This run uses the IHP SG13G2 PDK with a modified .lib file. The gates' delay, capacitance and power values were changed, so the results differ from those of the original IHP SG13G2. The other PDK files (.lef, .gds, wire RC) are unchanged.

**config.mk**
```make
export PLATFORM = ihp-sg13g2
export DESIGN_NAME = uart_tx_buf
export DESIGN_NICKNAME = d
export VERILOG_FILES = /design/src/rtl/uart_tx_buf_pkg.sv /design/src/rtl/uart_tx_buf_sync_fifo.sv /design/src/rtl/uart_tx_buf.sv
export SDC_FILE = /design/constraint.sdc
export NUM_CORES = 1
export LEC_CHECK = 0
export ABC_CLOCK_PERIOD_IN_PS = 1530
export BUFFER_PORTS_ARGS = -buffer_cell sg13g2_buf_2
export CAP_MARGIN = 20
export CELL_PAD_IN_SITES_DETAIL_PLACEMENT = 1
export CELL_PAD_IN_SITES_GLOBAL_PLACEMENT = 1
export CORE_MARGIN = 30
export CORE_UTILIZATION = 35
export CTS_CLUSTER_SIZE = 6
export DETAILED_ROUTE_END_ITERATION = 7
export LIB_FILES = /design/modified/sg13g2_stdcell_typ_1p20V_25C.lib
export PLACE_DENSITY = 0.67
export SKIP_LAST_GASP = 1
export SLEW_MARGIN = 30
export SYNTH_ARGS = -nofsm -noshare
export SYNTH_HDL_FRONTEND = slang
export SYNTH_SLANG_ARGS = --single-unit
```
**constraint.sdc**
```tcl
create_clock -name clk -period 1.53 [get_ports clk]
set_input_delay 0.153 -clock clk [delete_from_list [all_inputs] [get_ports clk]]
set_output_delay 0.153 -clock clk [all_outputs]
set_load 0.005 [all_outputs]
```
**src/rtl/uart_tx_buf_pkg.sv**
```systemverilog
// uart_tx_buf_pkg: register map, STATUS bit positions and FSM encodings shared by the UART TX buffer
package uart_tx_buf_pkg;

    localparam logic [31:0] UART_ADDR   = 32'h3000_0000;

    localparam logic [31:0] UART_TXDATA = 32'h0;
    localparam logic [31:0] UART_STATUS = 32'h4;
    localparam logic [31:0] UART_DIV    = 32'h8;

    localparam int STAT_BUSY  = 0;
    localparam int STAT_FULL  = 1;
    localparam int STAT_EMPTY = 2;
    localparam int STAT_OVF   = 3;
    localparam int STAT_CNT   = 4;

    typedef enum logic [1:0] {
        ST_IDLE  = 2'd0,
        ST_START = 2'd1,
        ST_DATA  = 2'd2,
        ST_STOP  = 2'd3
    } state_t;

endpackage

```
**src/rtl/uart_tx_buf_sync_fifo.sv**
```systemverilog
// uart_tx_buf_sync_fifo: synchronous FIFO that accepts a push while full when a pop happens in the same cycle
module uart_tx_buf_sync_fifo #(
    parameter int W     = 8,
    parameter int DEPTH = 16,
    localparam int AW   = $clog2(DEPTH)
) (
    input  logic          clk,
    input  logic          rst,
    input  logic          push,
    input  logic          pop,
    input  logic [W-1:0]  din,
    output logic [W-1:0]  dout,
    output logic          full,
    output logic          empty,
    output logic [AW:0]   count
);
    logic [W-1:0]  mem [DEPTH];
    logic [AW-1:0] wr_ptr, rd_ptr;
    logic          do_push, do_pop;

    assign do_pop  = pop && !empty;
    assign do_push = push && (!full || do_pop);
    assign full    = count == (AW+1)'(DEPTH);
    assign empty   = count == '0;
    assign dout    = mem[rd_ptr];

    // storage array, written only on an accepted push
    always_ff @(posedge clk) begin
        if (do_push) mem[wr_ptr] <= din;
    end

    // pointers wrap naturally because DEPTH is a power of two
    always_ff @(posedge clk) begin
        if (!rst) begin
            wr_ptr <= '0;
            rd_ptr <= '0;
            count  <= '0;
        end else begin
            if (do_push) wr_ptr <= wr_ptr + 1'b1;
            if (do_pop) rd_ptr <= rd_ptr + 1'b1;
            count <= count + (AW+1)'(do_push) - (AW+1)'(do_pop);
        end
    end

endmodule

```
**src/rtl/uart_tx_buf.sv**
```systemverilog
// uart_tx_buf: memory-mapped 8N1 UART transmitter with a TX FIFO, sticky overflow and programmable divisor
module uart_tx_buf
    import uart_tx_buf_pkg::*;
#(
    parameter int          CLK_HZ     = 50_000_000,
    parameter int          BAUD       = 115200,
    parameter int          FIFO_DEPTH = 16,
    parameter logic [31:0] BASE_ADDR  = UART_ADDR
) (
    input  logic        clk,
    input  logic        rst,
    input  logic        we_i,
    input  logic [31:0] waddr_i,
    input  logic [31:0] wdata_i,
    input  logic [31:0] raddr_i,
    output logic [31:0] rdata_o,
    output logic        full_o,
    output logic        busy_o,
    output logic        tx_o
);
    localparam int          CW      = $clog2(FIFO_DEPTH) + 1;
    localparam logic [15:0] DIV_RST = 16'(CLK_HZ / BAUD);

    state_t          state;
    logic [15:0]     div, cur_div, cnt;
    logic [7:0]      shift, fifo_dout;
    logic [2:0]      bit_idx;
    logic [CW-1:0]   count;
    logic [31:0]     status;
    logic            ovf, empty, pop, push_req, wr_status, wr_div, cnt_last;
    logic            unused_wdata;

    assign push_req     = we_i && waddr_i == BASE_ADDR + UART_TXDATA;
    assign wr_status    = we_i && waddr_i == BASE_ADDR + UART_STATUS;
    assign wr_div       = we_i && waddr_i == BASE_ADDR + UART_DIV;
    assign cnt_last     = cnt == cur_div - 16'd1;
    assign pop          = !empty && (state == ST_IDLE || (state == ST_STOP && cnt_last));
    assign busy_o       = !empty || state != ST_IDLE;
    assign unused_wdata = ^wdata_i[31:16];

    uart_tx_buf_sync_fifo #(.W(8), .DEPTH(FIFO_DEPTH)) u_fifo (
        .clk   (clk),
        .rst   (rst),
        .push  (push_req),
        .pop   (pop),
        .din   (wdata_i[7:0]),
        .dout  (fifo_dout),
        .full  (full_o),
        .empty (empty),
        .count (count)
    );

    // STATUS word assembled from live FIFO/FSM state and the sticky overflow flag
    always_comb begin
        status                   = '0;
        status[STAT_BUSY]        = busy_o;
        status[STAT_FULL]        = full_o;
        status[STAT_EMPTY]       = empty;
        status[STAT_OVF]         = ovf;
        status[STAT_CNT +: CW]   = count;
    end

    // read mux; TXDATA and unmapped addresses read as zero
    always_comb begin
        rdata_o = raddr_i == BASE_ADDR + UART_STATUS ? status :
                  raddr_i == BASE_ADDR + UART_DIV    ? {16'h0, div} : 32'h0;
    end

    // divisor register (clamped to 2) and sticky overflow; setting wins over a same-cycle clear
    always_ff @(posedge clk) begin
        if (!rst) begin
            div <= DIV_RST;
            ovf <= 1'b0;
        end else begin
            if (wr_div) div <= wdata_i[15:0] < 16'd2 ? 16'd2 : wdata_i[15:0];
            ovf <= (push_req && full_o && !pop) || (ovf && !(wr_status && wdata_i[STAT_OVF]));
        end
    end

    // frame FSM; the divisor is latched per frame so DIV writes only affect the next start bit
    always_ff @(posedge clk) begin
        if (!rst) begin
            state   <= ST_IDLE;
            tx_o    <= 1'b1;
            cnt     <= '0;
            cur_div <= DIV_RST;
            shift   <= '0;
            bit_idx <= '0;
        end else begin
            case (state)
                ST_IDLE: if (pop) begin
                    state   <= ST_START;
                    tx_o    <= 1'b0;
                    cnt     <= '0;
                    shift   <= fifo_dout;
                    cur_div <= div;
                end
                ST_START: if (cnt_last) begin
                    state   <= ST_DATA;
                    tx_o    <= shift[0];
                    cnt     <= '0;
                    bit_idx <= '0;
                end else cnt <= cnt + 16'd1;
                ST_DATA: if (cnt_last) begin
                    cnt <= '0;
                    if (bit_idx == 3'd7) begin
                        state <= ST_STOP;
                        tx_o  <= 1'b1;
                    end else begin
                        bit_idx <= bit_idx + 3'd1;
                        shift   <= shift >> 1;
                        tx_o    <= shift[1];
                    end
                end else cnt <= cnt + 16'd1;
                ST_STOP: if (cnt_last) begin
                    cnt  <= '0;
                    tx_o <= !pop;
                    if (pop) begin
                        state   <= ST_START;
                        shift   <= fifo_dout;
                        cur_div <= div;
                    end else state <= ST_IDLE;
                end else cnt <= cnt + 16'd1;
                default: state <= ST_IDLE;
            endcase
        end
    end

endmodule
```
**ihp-sg13g2_excerpts/config.mk**
```make
# Some lines of ihp-sg13g2/config.mk
# A value set with ?= is a default, which the design's own settings replace.
export DONT_USE_CELLS += \
sg13g2_lgcp_1 \
sg13g2_sighold \
sg13g2_slgcp_1 \
sg13g2_dfrbp_2
export MIN_ROUTING_LAYER    ?= Metal2
export MAX_ROUTING_LAYER    ?= Metal5
```
**ihp-sg13g2_excerpts/tech.lef**
```lef
# Some lines of ihp-sg13g2/lef/sg13g2_tech.lef
LAYER Metal2
  TYPE ROUTING ;
  DIRECTION VERTICAL ;
  PITCH 0.48 ;
  WIDTH 0.20 ;
END Metal2
LAYER Metal3
  TYPE ROUTING ;
  DIRECTION HORIZONTAL ;
  PITCH 0.42 ;
  WIDTH 0.20 ;
END Metal3
LAYER Metal4
  TYPE ROUTING ;
  DIRECTION VERTICAL ;
  PITCH 0.48 ;
  WIDTH 0.20 ;
END Metal4
LAYER Metal5
  TYPE ROUTING ;
  DIRECTION HORIZONTAL ;
  PITCH 0.42 ;
  WIDTH 0.20 ;
END Metal5
# Some lines of ihp-sg13g2/lef/sg13g2_stdcell.lef
SITE CoreSite
  CLASS CORE ;
  SIZE 0.48 BY 3.78 ;
END CoreSite
```
**ihp-sg13g2_excerpts/setRC.tcl**
```tcl
# Some lines of ihp-sg13g2/setRC.tcl
# kohm/um and pF/um, for estimates until the routed wires are extracted.
set_layer_rc -layer Metal2 -resistance 2.53519E-03 -capacitance 1.69121E-04
set_layer_rc -layer Metal3 -resistance 1.54329E-03 -capacitance 1.82832E-04
set_layer_rc -layer Metal4 -resistance 6.31424E-04 -capacitance 1.66454E-04
set_layer_rc -layer Metal5 -resistance 6.84051E-04 -capacitance 8.57431E-05
set_wire_rc -signal -resistance 2.07259E-03 -capacitance 1.73072E-04
set_wire_rc -clock -resistance 2.48603E-03 -capacitance 1.44812E-04
```
**ihp-sg13g2_excerpts/modified/cells.lib**
```liberty
/* Modified .lib (not the original IHP SG13G2 values) */
/* Excerpt of the modified library that the flow read. Cells: for some kinds of gate, the type with
   the most total area after synthesis (run 1). Some cells of the worst setup path after layout (run
   1) are included. Delay tables are given for some arcs of that path, cut to the rows and columns
   near its slews and loads. Where several tables fit an arc's edges, the slowest sets its delay;
   tables that set no delay on this path are left out. Further tables are examples, with their first
   few index points only. Everything else is left out. */
/* /design/modified/sg13g2_stdcell_typ_1p20V_25C.lib (modified) */
library (sg13g2_stdcell_typ_1p20V_25C) {
  delay_model : table_lookup;
  capacitive_load_unit (1,pf);
  leakage_power_unit : "1pW";
  time_unit : "1ns";
  voltage_unit : "1V";
  nom_voltage : 1.2;
  power_lut_template (POWER_7x7ds1) {
    variable_1 : input_transition_time;
    variable_2 : total_output_net_capacitance;
  }
  lu_table_template (TIMING_DELAY_7x7ds1) {
    variable_1 : input_net_transition;
    variable_2 : total_output_net_capacitance;
  }
  power_lut_template (passive_POWER_7x1ds1) {
    variable_1 : input_transition_time;
  }
  cell (sg13g2_a21oi_1) {
    area : 9.072;
    cell_leakage_power : 145.386;
    pin (Y) {
      direction : "output";
      function : "!((A1*A2)+B1)";
      max_capacitance : 0.3;
    }
    pin (A1) {
      direction : "input";
      capacitance : 0.00304406;
    }
    pin (A2) {
      direction : "input";
      capacitance : 0.00307998;
    }
    pin (B1) {
      direction : "input";
      capacitance : 0.00290707;
    }
  }
  cell (sg13g2_a22oi_1) {
    area : 10.8486;
    pin (Y) {
      direction : "output";
      function : "!((A1*A2)+(B1*B2))";
      max_capacitance : 0.3;
      timing () {
        related_pin : "B2";
        timing_sense : negative_unate;
        timing_type : combinational;
        when : "(A1 * !A2)";
        cell_fall (TIMING_DELAY_7x7ds1) {
          index_1 ("0.0186, 0.0966");
          index_2 ("0.0234, 0.039");
          values ( \
            "0.0745346, 0.111671", \
            "0.098843, 0.136381" \
          );
        }
      }
    }
    pin (A1) {
      direction : "input";
      capacitance : 0.00313465;
    }
    pin (A2) {
      direction : "input";
      capacitance : 0.00312665;
    }
    pin (B1) {
      direction : "input";
      capacitance : 0.00306825;
    }
    pin (B2) {
      direction : "input";
      capacitance : 0.00304554;
    }
  }
  cell (sg13g2_and2_1) {
    area : 9.072;
    cell_leakage_power : 88.0704;
    pin (X) {
      direction : "output";
      function : "(A*B)";
      max_capacitance : 0.3;
    }
    pin (A) {
      direction : "input";
      capacitance : 0.00355958;
    }
    pin (B) {
      direction : "input";
      capacitance : 0.00355057;
    }
  }
  cell (sg13g2_and3_1) {
    area : 12.7008;
    pin (X) {
      direction : "output";
      function : "(A*B*C)";
      max_capacitance : 0.3;
      timing () {
        related_pin : "A";
        timing_sense : positive_unate;
        timing_type : combinational;
        cell_rise (TIMING_DELAY_7x7ds1) {
          index_1 ("0.0966, 0.174");
          index_2 ("0.001, 0.0234");
          values ( \
            "0.068152, 0.110778", \
            "0.0811154, 0.124601" \
          );
        }
      }
    }
    pin (A) {
      direction : "input";
      capacitance : 0.00355001;
    }
    pin (B) {
      direction : "input";
      capacitance : 0.00352017;
    }
    pin (C) {
      direction : "input";
      capacitance : 0.00353147;
    }
  }
  cell (sg13g2_buf_1) {
    area : 7.2576;
    cell_leakage_power : 86.0473;
    pin (X) {
      direction : "output";
      function : "A";
      max_capacitance : 0.3;
    }
    pin (A) {
      direction : "input";
      capacitance : 0.00298767;
    }
  }
  cell (sg13g2_buf_8) {
    area : 23.5872;
    pin (X) {
      direction : "output";
      function : "A";
      max_capacitance : 2.4;
      timing () {
        related_pin : "A";
        timing_sense : positive_unate;
        timing_type : combinational;
        cell_fall (TIMING_DELAY_7x7ds1) {
          index_1 ("0.0186, 0.0966, 0.174");
          index_2 ("0.001, 0.1872");
          values ( \
            "0.0466502, 0.0951522", \
            "0.0741465, 0.123544", \
            "0.0924534, 0.143452" \
          );
        }
      }
    }
    pin (A) {
      direction : "input";
      capacitance : 0.0113068;
    }
  }
  cell (sg13g2_dfrbpq_1) {
    area : 48.9888;
    cell_leakage_power : 469.675;
    pin (Q) {
      direction : "output";
      function : "IQ";
      max_capacitance : 0.3;
    }
    pin (CLK) {
      direction : "input";
      capacitance : 0.00351749;
      internal_power () {
        rise_power (passive_POWER_7x1ds1) {
          index_1 ("0.0186, 0.0966");
          values ( \
            "0.0138085, 0.0133256" \
          );
        }
      }
    }
    pin (D) {
      direction : "input";
      capacitance : 0.00180292;
    }
    pin (RESET_B) {
      direction : "input";
      capacitance : 0.00646006;
    }
    ff (IQ,IQN) {
      clear : "RESET_B'";
      clocked_on : "CLK";
      next_state : "D";
    }
  }
  cell (sg13g2_dfrbpq_2) {
    area : 50.8032;
    pin (Q) {
      direction : "output";
      function : "IQ";
      max_capacitance : 0.6;
      timing () {
        related_pin : "CLK";
        timing_sense : non_unate;
        timing_type : rising_edge;
        cell_fall (TIMING_DELAY_7x7ds1) {
          index_1 ("0.0186, 0.0966");
          index_2 ("0.001, 0.0468");
          values ( \
            "0.108417, 0.14896", \
            "0.132842, 0.173338" \
          );
        }
      }
    }
    pin (CLK) {
      direction : "input";
      capacitance : 0.00352941;
    }
    pin (D) {
      direction : "input";
      capacitance : 0.00180757;
    }
    pin (RESET_B) {
      direction : "input";
      capacitance : 0.00651601;
    }
    ff (IQ,IQN) {
      clear : "RESET_B'";
      clocked_on : "CLK";
      next_state : "D";
    }
  }
  cell (sg13g2_inv_1) {
    area : 5.4432;
    cell_leakage_power : 44.1022;
    pin (Y) {
      direction : "output";
      function : "!(A)";
      max_capacitance : 0.3;
      timing () {
        related_pin : "A";
        timing_sense : negative_unate;
        timing_type : combinational;
        cell_rise (TIMING_DELAY_7x7ds1) {
          index_1 ("0.0186, 0.0966");
          index_2 ("0.001, 0.0234, 0.039");
          values ( \
            "0.0195365, 0.0806521, 0.12173", \
            "0.0378417, 0.12101, 0.163725" \
          );
        }
      }
    }
    pin (A) {
      direction : "input";
      capacitance : 0.00341227;
    }
  }
  cell (sg13g2_mux2_1) {
    area : 18.144;
    cell_leakage_power : 201.998;
    pin (X) {
      direction : "output";
      function : "(!S*A0)+(S*A1)";
      max_capacitance : 0.3;
      timing () {
        related_pin : "S";
        timing_sense : negative_unate;
        timing_type : combinational;
        when : "(A0 * !A1)";
        cell_rise (TIMING_DELAY_7x7ds1) {
          index_1 ("0.0186, 0.0966");
          index_2 ("0.001, 0.0234");
          values ( \
            "0.100539, 0.160779", \
            "0.129511, 0.189842" \
          );
        }
      }
      internal_power () {
        related_pin : "S";
        rise_power (POWER_7x7ds1) {
          index_1 ("0.0186, 0.0966");
          index_2 ("0.001, 0.0234");
          values ( \
            "0.0114367, 0.0119163", \
            "0.0113216, 0.0117769" \
          );
        }
      }
    }
    pin (A0) {
      direction : "input";
      capacitance : 0.00322544;
    }
    pin (A1) {
      direction : "input";
      capacitance : 0.00334615;
    }
    pin (S) {
      direction : "input";
      capacitance : 0.00585836;
    }
  }
  cell (sg13g2_nand2_1) {
    area : 7.2576;
    cell_leakage_power : 77.9958;
    pin (Y) {
      direction : "output";
      function : "!(A*B)";
      max_capacitance : 0.3;
    }
    pin (A) {
      direction : "input";
      capacitance : 0.00386715;
    }
    pin (B) {
      direction : "input";
      capacitance : 0.00399068;
    }
  }
  cell (sg13g2_nand3_1) {
    area : 9.072;
    pin (Y) {
      direction : "output";
      function : "!(A*B*C)";
      max_capacitance : 0.3;
      timing () {
        related_pin : "B";
        timing_sense : negative_unate;
        timing_type : combinational;
        cell_fall (TIMING_DELAY_7x7ds1) {
          index_1 ("0.0186, 0.0966, 0.174");
          index_2 ("0.001, 0.0234");
          values ( \
            "0.0335883, 0.118845", \
            "0.0499596, 0.140531", \
            "0.0607552, 0.160405" \
          );
        }
      }
    }
    pin (A) {
      direction : "input";
      capacitance : 0.00385889;
    }
    pin (B) {
      direction : "input";
      capacitance : 0.00403272;
    }
    pin (C) {
      direction : "input";
      capacitance : 0.00399209;
    }
  }
  cell (sg13g2_nor2_1) {
    area : 7.2576;
    cell_leakage_power : 65.5096;
    pin (Y) {
      direction : "output";
      function : "!(A+B)";
      max_capacitance : 0.3;
      internal_power () {
        related_pin : "B";
        rise_power (POWER_7x7ds1) {
          index_1 ("0.0186, 0.0966");
          index_2 ("0.001, 0.0234");
          values ( \
            "0.00191086, 0.00226826", \
            "0.0018395, 0.00205158" \
          );
        }
      }
    }
    pin (A) {
      direction : "input";
      capacitance : 0.00383126;
    }
    pin (B) {
      direction : "input";
      capacitance : 0.00367802;
    }
  }
  cell (sg13g2_nor2b_1) {
    area : 9.072;
    pin (Y) {
      direction : "output";
      function : "!(A+!B_N)";
      max_capacitance : 0.3;
      timing () {
        related_pin : "A";
        timing_sense : negative_unate;
        timing_type : combinational;
        cell_rise (TIMING_DELAY_7x7ds1) {
          index_1 ("0.0966, 0.174");
          index_2 ("0.001, 0.0234, 0.039");
          values ( \
            "0.0471858, 0.164722, 0.237851", \
            "0.0571992, 0.19181, 0.266092" \
          );
        }
      }
    }
    pin (A) {
      direction : "input";
      capacitance : 0.00368358;
    }
    pin (B_N) {
      direction : "input";
      capacitance : 0.00285507;
    }
  }
  cell (sg13g2_o21ai_1) {
    area : 9.072;
    cell_leakage_power : 122.841;
    pin (Y) {
      direction : "output";
      function : "!((A1+A2)*B1)";
      max_capacitance : 0.3;
      timing () {
        related_pin : "A1";
        timing_sense : negative_unate;
        timing_type : combinational;
        cell_rise (TIMING_DELAY_7x7ds1) {
          index_1 ("0.0186, 0.0966");
          index_2 ("0.001, 0.0234");
          values ( \
            "0.0494627, 0.165484", \
            "0.0705577, 0.189464" \
          );
        }
      }
    }
    pin (A1) {
      direction : "input";
      capacitance : 0.00333783;
    }
    pin (A2) {
      direction : "input";
      capacitance : 0.00330719;
    }
    pin (B1) {
      direction : "input";
      capacitance : 0.00317753;
    }
  }
  cell (sg13g2_or2_1) {
    area : 9.072;
    cell_leakage_power : 82.7244;
    pin (X) {
      direction : "output";
      function : "(A+B)";
      max_capacitance : 0.3;
    }
    pin (A) {
      direction : "input";
      capacitance : 0.00313531;
    }
    pin (B) {
      direction : "input";
      capacitance : 0.00291734;
    }
  }
  cell (sg13g2_or4_1) {
    area : 14.5152;
    pin (X) {
      direction : "output";
      function : "(A+B+C+D)";
      max_capacitance : 0.3;
      timing () {
        related_pin : "A";
        timing_sense : positive_unate;
        timing_type : combinational;
        cell_fall (TIMING_DELAY_7x7ds1) {
          index_1 ("0.0186, 0.0966");
          index_2 ("0.001, 0.0234, 0.039");
          values ( \
            "0.113658, 0.166708, 0.191757", \
            "0.129631, 0.182668, 0.208155" \
          );
        }
      }
    }
    pin (A) {
      direction : "input";
      capacitance : 0.00328657;
    }
    pin (B) {
      direction : "input";
      capacitance : 0.00317138;
    }
    pin (C) {
      direction : "input";
      capacitance : 0.00312978;
    }
    pin (D) {
      direction : "input";
      capacitance : 0.00302551;
    }
  }
  cell (sg13g2_tiehi) {
    area : 7.2576;
    cell_leakage_power : 40.0656;
    pin (L_HI) {
      direction : "output";
      function : "1";
    }
  }
  cell (sg13g2_xor2_1) {
    area : 14.5152;
    cell_leakage_power : 146.005;
    pin (X) {
      direction : "output";
      function : "(A^B)";
      max_capacitance : 0.3;
      timing () {
        related_pin : "A";
        timing_sense : non_unate;
        timing_type : combinational;
        cell_rise (TIMING_DELAY_7x7ds1) {
          index_1 ("0.0186, 0.0966, 0.174");
          index_2 ("0.001, 0.0234, 0.039");
          values ( \
            "0.0440446, 0.143, 0.210775", \
            "0.0655047, 0.167825, 0.23582", \
            "0.0786375, 0.188723, 0.257287" \
          );
        }
      }
    }
    pin (A) {
      direction : "input";
      capacitance : 0.00580272;
    }
    pin (B) {
      direction : "input";
      capacitance : 0.00518697;
    }
  }
}
```
# results with the modified .lib
# Cells and area after synthesis (run 1), for the excerpt's cell types

Instances and area:

| cell type        | count | area (um^2) |
|---|---|---|
| dfrbpq_1         | 208   | 10,189.7 |
| mux2_1           | 147   | 2,667.2 |
| nor2_1           | 64    | 464.5 |
| buf_1            | 60    | 435.5 |
| nand2_1          | 41    | 297.6 |
| xor2_1           | 20    | 290.3 |
| and2_1           | 29    | 263.1 |
| nand3_1          | 26    | 235.9 |
| a21oi_1          | 25    | 226.8 |
| nor2b_1          | 25    | 226.8 |
| a22oi_1          | 19    | 206.1 |
| o21ai_1          | 22    | 199.6 |
| inv_1            | 28    | 152.4 |
| and3_1           | 5     | 63.5 |
| or2_1            | 4     | 36.3 |
| or4_1            | 2     | 29.0 |
| tiehi            | 1     | 7.3 |
| other types (19) | 184   | 3,197.0 |
| all cells        | 910   | 19,188.4 |

# Cell delays on the worst setup path of the routed design (run 1)

With extracted wires. A load is pins plus wire; the timer also models wire resistance, so a delay can differ from the table's value at that load.

Kind: reg-to-reg
Launch clock arrival: 0.2365 ns

Arcs:

| cell type | pins     | edge in and out | input wire delay (ns) | input slew (ns) | load (pF) | cell delay (ns) |
|---|---|---|---|---|---|---|
| dfrbpq_2  | CLK -> Q | rise -> fall    | 0.0000                | 0.0183          | 0.0267    | 0.1309 |
| or4_1     | A -> X   | fall -> fall    | 0.0003                | 0.0347          | 0.0160    | 0.1522 |
| nor4_2    | B -> Y   | fall -> rise    | 0.0002                | 0.0516          | 0.0149    | 0.1623 |
| nand3_1   | B -> Y   | rise -> fall    | 0.0002                | 0.1471          | 0.0070    | 0.0828 |
| a221oi_1  | B1 -> Y  | fall -> rise    | 0.0001                | 0.0578          | 0.0130    | 0.1261 |
| and3_1    | A -> X   | rise -> rise    | 0.0002                | 0.1287          | 0.0048    | 0.0809 |
| a22oi_1   | B2 -> Y  | rise -> fall    | 0.0000                | 0.0227          | 0.0260    | 0.0815 |
| nor2b_1   | A -> Y   | fall -> rise    | 0.0009                | 0.0985          | 0.0056    | 0.0716 |
| buf_4     | A -> X   | rise -> rise    | 0.0000                | 0.0614          | 0.0452    | 0.0960 |
| buf_2     | A -> X   | rise -> rise    | 0.0002                | 0.0449          | 0.0117    | 0.0630 |
| nand3_1   | B -> Y   | rise -> fall    | 0.0001                | 0.0262          | 0.0124    | 0.0789 |
| buf_8     | A -> X   | fall -> fall    | 0.0001                | 0.0870          | 0.0749    | 0.0894 |
| mux2_1    | S -> X   | fall -> rise    | 0.0022                | 0.0330          | 0.0041    | 0.1141 |

Arrival: 1.5711 ns
Required time: 1.6844 ns
Setup slack: 0.1133 ns

# results with the modified .lib
==> results.ini, run 1 <==
[clock_tree]
htree_num_levels=3
clk_latency_ns=0.24
numCtsBuffers=44
hold_buffers=0
clock_sinks=208
clockRootBuffer=buf_8
cts_tree=built
clockBufferDepth=3
path_clk_slew_ns=0.02

[worst_setup_path]
endpoint_kind=register
reg2regPathDepth=12
cp.required_ns=1.68
path_max_fanout=8
worstPathArrival_ns=1.57
cp-start-kind=register
critical_path_class=reg2reg
reg2reg_slack_ns=0.11

[global_route]
grt_pass1_vias=8260
grt_overflow=0
grt_pass1_wl_um=60720
grt_start_max_net_pins=9
antenna_found_initial=0
grt_util_all_layers=0.06130

[final_layout]
area_delta_synth_final_pct=25.78
stdcell_area_mm2=0.02414
nets=1399
drive_gt1_frac=0.1572
antenna_cells=0

[place]
detailed_place_hpwl_um=31790
place.gp.congestion=0.5047
place_area_mm2=0.02203
portBuffers=101

[timing]
rsz0062_at_grt=true
fin_crit_sh=0.9259
fin_crit_ns=1.417
setup_viol=0
hold_violations=0
drv_fanout=0
timing.fmax_mhz=705.9
whs_ns=0.06424
relSlewSlack=0.8433
tightestPinTransition_ns=0.3928
setup_tns_ns=0
drv_slew=0
fin_skew_ns=0.007799

[drt]
wl_metal2_um=22630
drc_errors=0
routed_wl_um=40220
dr_total_vias=7391
wl_metal3_um=17060
postRouteAntennaNets=0
drt-pass1-iter-count=4
drt_iter0_drc=269
wl_per_cell_um=30.84
via_per_inst=5.668
dr_wl_metal4_um=530

[floorplan]
tap_cells=0
fp.dieW_um=294.2
die_h_um=294.2
pin_count=134
die-area_mm2=0.08652
core-area_mm2=0.05390
initial_utilization=0.3560
num_rows=61

[power_and_ir_drop]
p_per_area_mw_per_mm2=842.4
finalPower_mw=20.33
peakVddDrop_uv=11450
p_leak_nw=1359

[min_path]
hold_path_class=in2reg
min_path_cells=2

[synth]
ys_top_cells_by_area=dfrbpq_1, mux2_1, mux4_1, nor2_1, buf_1
synth_cells=910
syn_avg_cell_area_um2=21.09
ys_seq_area_frac=0.5310
synth_area_leader_cell=dfrbpq_1
synth_area_mm2=0.01919
synth.distinct_cells=36
ys_warn_count=1
ys_ff_latch=208
synth-main-ff-cell=dfrbpq_1
yosysTopAreaCellShare=0.5310

[run_status]
outcome=finished clean

[run]
drv_cap=0

## worst max-delay path: stages (launching register included)
cell and delay (ns):
dfrbpq_2 0.13, or4_1 0.15, nor4_2 0.16, nand3_1 0.08, a221oi_1 0.13, and3_1 0.08
a22oi_1 0.08, nor2b_1 0.07, buf_4 0.10, buf_2 0.06, nand3_1 0.08, buf_8 0.09
mux2_1 0.11
## state kept, by name, indices dropped and copies added (netlist names), named ones only
signal         flops
bit_idx            3
cnt               16
cur_div           16
div               16
ovf                1
shift              8
state              2
tx_o               1
u_fifo.count       5
u_fifo.mem       128
u_fifo.rd_ptr      4
u_fifo.wr_ptr      4
## timing repair
action,in CTS,in global routing
endpoints found under the setup margin,0,73
setup buffers,0,8
gates resized for setup,0,5
## logic make-up (layout without fill, tap and decap cells)
kind of cell / count (synthesis) / after routing / synth area share
muxes: 187 / 187 / 0.2184
DFF: 208 / 208 / 0.5310
and+or+nand+nor: 292 / 292 / 0.1408
buffers and inverters: 112 / 284 / 0.04369
xor gates and xnor gates: 38 / 38 / 0.02875
AOI/OAI and AO/OA: 71 / 71 / 0.03656
other: 2 / 224 / 0.0007565
## per-stage QoR
step	worst slack, ns	utilization	instances
2_1_floorplan	0.2401	-	1132
3_3_place_gp	-0.04984	0.4086	1246
3_5_place_dp	-0.06655	0.4086	1246
4_1_cts	0.04780	0.4464	1296
5_1_grt	-0.02297	0.4478	1304
6_report	0.1133	0.4478	1304
## layout by cell type (no fill, tap or decap), types with 3 or more instances in the layout
cell / synthesis / final
a21oi_1: 25 / 25
a22oi_1: 19 / 19
and2_1: 29 / 29
and3_1: 5 / 5
and4_1: 7 / 6
buf_1: 60 / 68
buf_16: 0 / 40
buf_2: 18 / 115
buf_4: 6 / 11
buf_8: 0 / 21
dfrbpq_1: 208 / 206
inv_1: 28 / 28
mux2_1: 147 / 147
mux4_1: 40 / 40
nand2_1: 41 / 41
nand2_2: 3 / 3
nand2b_1: 21 / 21
nand3_1: 26 / 26
nand3b_1: 3 / 3
nand4_1: 13 / 13
nor2_1: 64 / 63
nor2b_1: 25 / 25
nor3_1: 20 / 20
nor4_1: 18 / 18
nor4_2: 6 / 6
o21ai_1: 22 / 22
or2_1: 4 / 4
tiehi: 1 / 208
tielo: 1 / 16
xnor2_1: 18 / 18
xor2_1: 20 / 20
## power breakdown
group          internal (mW)  switching [mW]
clock                   6.09            2.24
sequential              9.54           0.178
combinational           1.23            1.05
## final timing paths
| check | start | to |
|---|---|---|
| worst min-delay path | rst | u_fifo.count[2] |
| worst max-delay path | cur_div[1] | u_fifo.mem[11][2] |
| worst min register to register | div[13] | cur_div[13] |
| worst max register to register | cur_div[1] | u_fifo.mem[11][2] |
## layout make-up
class,count,area (µm²)
tie,224,1626
sequential,208,10190
clock inverter,1,7.258
multi-input combinational,588,8152
fill,3481,29760
timing repair buffer,206,1980
clock buffer,49,2027
inverter,28,152.4
## layer usage
metal,track usage,share of wire,up-vias
Metal1,-,-,3975
Metal2,0.1562,0.56,3349
Metal3,0.09466,0.42,67
Metal4,0.0006448,0.013,0
Metal5,0,0,-
## cells in the mapped netlist, types with 19 or more instances
library cell,n
a21oi_1,25
a22oi_1,19
and2_1,29
buf_1,60
dfrbpq_1,208
inv_1,28
mux2_1,147
mux4_1,40
nand2_1,41
nand2b_1,21
nand3_1,26
nor2_1,64
nor2b_1,25
nor3_1,20
o21ai_1,22
xor2_1,20
Power figures use the tool's default switching activity.
==> run 2, diff against run 1 <==
--- a/config.mk
+++ b/config.mk
@@ -14,6 +14,7 @@
 export CORE_UTILIZATION = 35
 export CTS_CLUSTER_SIZE = 6
 export DETAILED_ROUTE_END_ITERATION = 7
+export HOLD_SLACK_MARGIN = 0.08
 export LIB_FILES = /design/modified/sg13g2_stdcell_typ_1p20V_25C.lib
 export PLACE_DENSITY = 0.67
 export SKIP_LAST_GASP = 1
# results with the modified .lib
==> run 2 against run 1 <==
Final area is 0.14% higher. Clock skew hardly changed. Power hardly changed. Final cell count is 0.15% higher. Clock power hardly changed. Critical path depth stayed put. Highest routed layer unchanged.
==> results.ini, run 2 (same netlist as run 1, synthesis figures left out) <==
[floorplan]
die-area_mm2=0.08652
fp.dieW_um=294.2
core-area_mm2=0.05390
initial_utilization=0.3560
die_h_um=294.2
tap_cells=0
num_rows=61
pin_count=134

[final_layout]
area_delta_synth_final_pct=25.95
final_cell_mix=tiehi, dfrbpq_1, mux2_1
multi_input_area_mm2=0.008152
stdcell_area_mm2=0.02417
largest_reg_flops=128
fillers=3480
drive_gt1_frac=0.1570
layout_commonest_cell=tiehi
register_area_mm2=0.01019
regMostFlops=u_fifo.mem
nets=1401
antenna_cells=0

[timing]
fin_skew_ns=0.008208
timing.fmax_mhz=706.6
relSlewSlack=0.8443
hold_violations=0
rsz0062_at_grt=true
drv_slew=0
fin_crit_sh=0.9249
fin_crit_ns=1.415
setup_viol=0
tightestPinTransition_ns=0.3905
drv_fanout=0

[clock_tree]
numCtsBuffers=44
clockRootBuffer=buf_8
clk_latency_ns=0.24
clock_sinks=208
htree_num_levels=3
clockBufferDepth=3
path_clk_slew_ns=0.02
cts_tree=built

[global_route]
grt_pass1_wl_um=60720
grt_pass1_vias=8263
grt_util_all_layers=0.06130
grt_start_max_net_pins=9
grt_overflow=0
antenna_found_initial=0

[drt]
dr_wl_metal4_um=341
drt-pass1-iter-count=4
via_per_inst=5.638
postRouteAntennaNets=0
routed_wl_um=40230
drc_errors=0
wl_metal2_um=22830
drt_iter0_drc=284
dr_total_vias=7363
wl_per_cell_um=30.80
wl_metal3_um=17060

[power_and_ir_drop]
finalPower_mw=20.34
p_seq_frac=0.478
p_sw_frac=0.1710
p_per_area_mw_per_mm2=841.6
p_leak_nw=1358
p_int_mw=16.86
combPwrFrac=0.113
peakVddDrop_uv=11440
switchingPower_mw=3.478
p_clk_frac=0.409

[worst_setup_path]
cp.required_ns=1.68
cp-start-kind=register
reg2reg_slack_ns=0.11
critical_path_class=reg2reg
path_cells=or4_1 -> nor4_2 -> nand3_1 -> a221oi_1 -> and3_1 -> a22oi_1 -> nor2b_1 -> buf_4 -> buf_2 -> nand3_1 -> buf_8 -> mux2_1
endpoint_kind=register
reg2regPathDepth=12
crit_slowest_cell=nor4_2
cp_top_family=simple AND/OR/NAND/NOR gates
r2r_end=u_fifo.mem[11][2]
r2r_start=cur_div[1]
crit_path_frequent_cell=nand3_1
path_max_fanout=8
slowest_delay_ns=0.16
worstPathArrival_ns=1.57
setup.worst_path.start=cur_div[1]
worstSetupEndpoint=u_fifo.mem[11][2]
cp_num_buf_inv=3
worst-path-stages=12

[min_path]
hold_path_class=in2reg

[run_status]
outcome=finished clean

[place]
place.gp.congestion=0.5047
portBuffers=101
detailed_place_hpwl_um=31790
place_area_mm2=0.02203

[run]
drv_cap=0

-- run 2: cell count changes in the layout (fill, tap and decap cells not counted), sizes merged --
cell and delta:
dlygate4sd3 +2
-- run 2: power by group through the flow --
stage          Combinational [mW]  Clock (mW)  Sequential [mW]
2_1_floorplan                1.74           0             9.68
3_3_place_gp                 2.21           0             9.77
3_5_place_dp                 2.24           0             9.78
4_1_cts                      2.25        8.41             9.72
5_1_grt                      2.50        8.61             9.74
6_report                     2.30        8.33             9.72
-- run 2: through the flow --
step	utilization	cells	TNS (ns)	setup WS, ns	hold slack, ns
floorplan	-	1132	0	0.2401	0.1767
global placement	0.4086	1246	-2.378	-0.04984	0.1909
detailed placement	0.4086	1246	-4.068	-0.06655	0.1976
CTS	0.4467	1297	0	0.04780	0.08260
global route	0.4484	1306	-0.3512	-0.02297	0.08036
finish	0.4484	1306	0	0.1149	0.1138
-- run 2: cell type report --
class,instances,area share
clock inverters,1,0.0003003
clock buffers,49,0.08385
flip-flops and latches,208,0.4217
tie cells,224,0.06726
inverters,28,0.006306
repair buffers,208,0.08325
multi-input cells,588,0.3373
-- run 2: worst min path at each step --
stage               slack, ns  cells after the start  startpoint                end
floorplan                0.18                      2      div[0]         cur_div[0]
global placement         0.19                      2     div[10]        cur_div[10]
detailed placement       0.20                      2     div[10]        cur_div[10]
CTS                      0.08                      2  wdata_i[7]  u_fifo.mem[10][7]
global route             0.08                      3  wdata_i[9]             div[9]
finish                   0.11                      3  wdata_i[8]             div[8]
-- run 2: routing by layer --
| metal | GRT usage | part of all wire | vias to the layer above |
|---|---|---|---|
| Metal1 | - | - | 3980 |
| Metal3 | 0.09466 | 0.42 | 42 |
| Metal5 | 0 | 0 | - |
| Metal4 | 0.0006448 | 0.0085 | 0 |
| Metal2 | 0.1562 | 0.57 | 3341 |
-- run 2: tightest hold or removal path: stages --
cell and delay, ns:
buf_2 0.06, nor2_1 0.06, o21ai_1 0.05
-- run 2: repair_timing --
| action | CTS | global route |
|---|---|---|
| gates resized for setup | 0 | 5 |
| setup endpoints to repair | 0 | 73 |
| endpoints found under the hold margin | 3 | 1 |
| setup buffers | 0 | 8 |
| hold buffers | 1 | 1 |
==> run 3, diff against run 2 <==
--- a/config.mk
+++ b/config.mk
@@ -16,6 +16,7 @@
 export DETAILED_ROUTE_END_ITERATION = 7
 export HOLD_SLACK_MARGIN = 0.08
 export LIB_FILES = /design/modified/sg13g2_stdcell_typ_1p20V_25C.lib
+export MAX_ROUTING_LAYER = Metal4
 export PLACE_DENSITY = 0.67
 export SKIP_LAST_GASP = 1
 export SLEW_MARGIN = 30
# results with the modified .lib
==> run 3 against run 2 <==
Die area stayed put. Critical path depth unchanged. Global-route usage grew 2.3 points. Routed wire length is 0.23% lower. Clock power is essentially flat. Power is essentially flat. Via count grew 0.42%. Hold slack better by 0.0039 ns. Critical path type unchanged.
==> results.ini, run 3 (same netlist as run 1, synthesis figures left out) <==
[run_status]
outcome=finished clean

[worst_setup_path]
setup.worst_path.start=cur_div[1]
critical_path_class=reg2reg
worstPathArrival_ns=1.60
endpoint_kind=register
reg2regPathDepth=12
reg2reg_slack_ns=0.09
cp_top_family=simple AND/OR/NAND/NOR gates
path_max_fanout=7
crit_slowest_cell=nor4_2
cp_num_buf_inv=3
r2r_start=cur_div[1]
path_cells=or4_1 -> nor4_2 -> nand3_1 -> a221oi_1 -> buf_1 -> nand4_1 -> o21ai_1 -> buf_2 -> buf_1 -> nand3_1 -> o21ai_1 -> and2_1
cp.required_ns=1.69
r2r_end=shift[7]
cp-start-kind=register
slowest_delay_ns=0.16

[final_layout]
layout_commonest_cell=tiehi
drive_gt1_frac=0.1570
area_delta_synth_final_pct=25.95
nets=1401
largest_reg_flops=128
regMostFlops=u_fifo.mem
final_cell_mix=tiehi, dfrbpq_1, mux2_1
antenna_cells=0
stdcell_count=1306

[global_route]
grt_pass1_wl_um=60830
grt_pass1_vias=8321
antenna_found_initial=0
grt_start_max_net_pins=9
grt_util_all_layers=0.08459
grt_overflow=0

[drt]
drc_errors=0
drt-pass1-iter-count=4
via_per_inst=5.662
drt_iter0_drc=267
dr_total_vias=7394
postRouteAntennaNets=0
routed_wl_um=40140
wl_per_cell_um=30.73

[timing]
tightestPinTransition_ns=0.3974
hold_violations=0
rsz0062_at_grt=true
final.setup.worst_slack_ns=0.08531
drv_slew=0
drv_fanout=0
fin_crit_sh=0.9442
setup_viol=0
relSlewSlack=0.8415
fin_skew_ns=0.007940
timing.fmax_mhz=692.2
setup_tns_ns=0
fin_crit_ns=1.445

[place]
portBuffers=101
place_ws_ns=-0.06655
place_inst=1246
place.gp.congestion=0.6238
detailed_place_hpwl_um=31790

[clock_tree]
clockBufferDepth=3
cts_tree=built
path_clk_slew_ns=0.02
numCtsBuffers=44
clockRootBuffer=buf_8
htree_num_levels=3
clk_latency_ns=0.24
clock_sinks=208

[power_and_ir_drop]
finalPower_mw=20.33
p_per_area_mw_per_mm2=841.2
peakVddDrop_uv=11530
p_leak_nw=1358

[floorplan]
fp.dieW_um=294.2
tap_cells=0
pin_count=134
initial_utilization=0.3560
die_h_um=294.2
num_rows=61
die-area_mm2=0.08652
core-area_mm2=0.05390

[min_path]
hold_path_end=ovf
hold_path_class=in2reg
min_from=waddr_i[2]
min_path_cells=3

[run]
drv_cap=0

-- run 3: cell counts in the layout (fill, tap and decap cells not counted) --
No cell type changed its count.
-- run 3: through the flow --
step / utilization / area, µm² / hold slack, ns
after floorplan: - / 20800 / 0.1767
after global placement: 0.4086 / 22030 / 0.1909
after detailed placement: 0.4086 / 22030 / 0.1976
after CTS: 0.4467 / 24080 / 0.08260
after global routing: 0.4484 / 24170 / 0.08040
final: 0.4484 / 24170 / 0.1177
-- run 3: final cells by class --
cell class	count	area, µm²
Inverter	28	152.4
Timing Repair Buffer	208	2012
Tie cell	224	1626
Fill cell	3480	29730
Sequential cell	208	10190
Clock inverter	1	7.258
Clock buffer	49	2027
Multi-Input combinational cell	588	8152
-- run 3: what timing repair did --
action                                  4_1_cts  5_1_grt
resized for setup                             0        5
hold buffers                                  1        1
endpoints found under the hold margin         3        1
setup buffers                                 0        8
endpoints found under the setup margin        0       73
-- run 3: worst reg2reg max path: stages, from the launching register on --
cell and delay [ns]:
dfrbpq_2 0.13, or4_1 0.15, nor4_2 0.16, nand3_1 0.08
a221oi_1 0.13, buf_1 0.10, nand4_1 0.14, o21ai_1 0.11
buf_2 0.09, buf_1 0.11, nand3_1 0.06, o21ai_1 0.04
and2_1 0.06
-- run 3: how the worst max path moves through the flow --
stage	end	slack [ns]	cells past startpoint
after floorplan	u_fifo.mem[6][0]	0.24	10
after global placement	u_fifo.mem[7][2]	-0.05	13
after detailed placement	u_fifo.mem[11][2]	-0.07	14
after CTS	shift[3]	0.05	10
after global routing	u_fifo.mem[11][6]	-0.02	12
final	shift[7]	0.09	12
-- run 3: routing by layer --
metal / track usage / wire [µm] / share of wire / vias to the layer above
Metal5: - / 0 / 0 / -
Metal3: 0.09450 / 17050 / 0.42 / 65
Metal4: 0.0003472 / 509 / 0.013 / 0
Metal1: - / - / - / 3978
Metal2: 0.1563 / 22580 / 0.56 / 3351
-- run 3: report_power, final --
part,internal (mW),total [mW],switching [mW]
combinational,1.24,2.29,1.05
sequential,9.54,9.72,0.179
clock,6.09,8.32,2.23
total,16.9,20.3,3.47
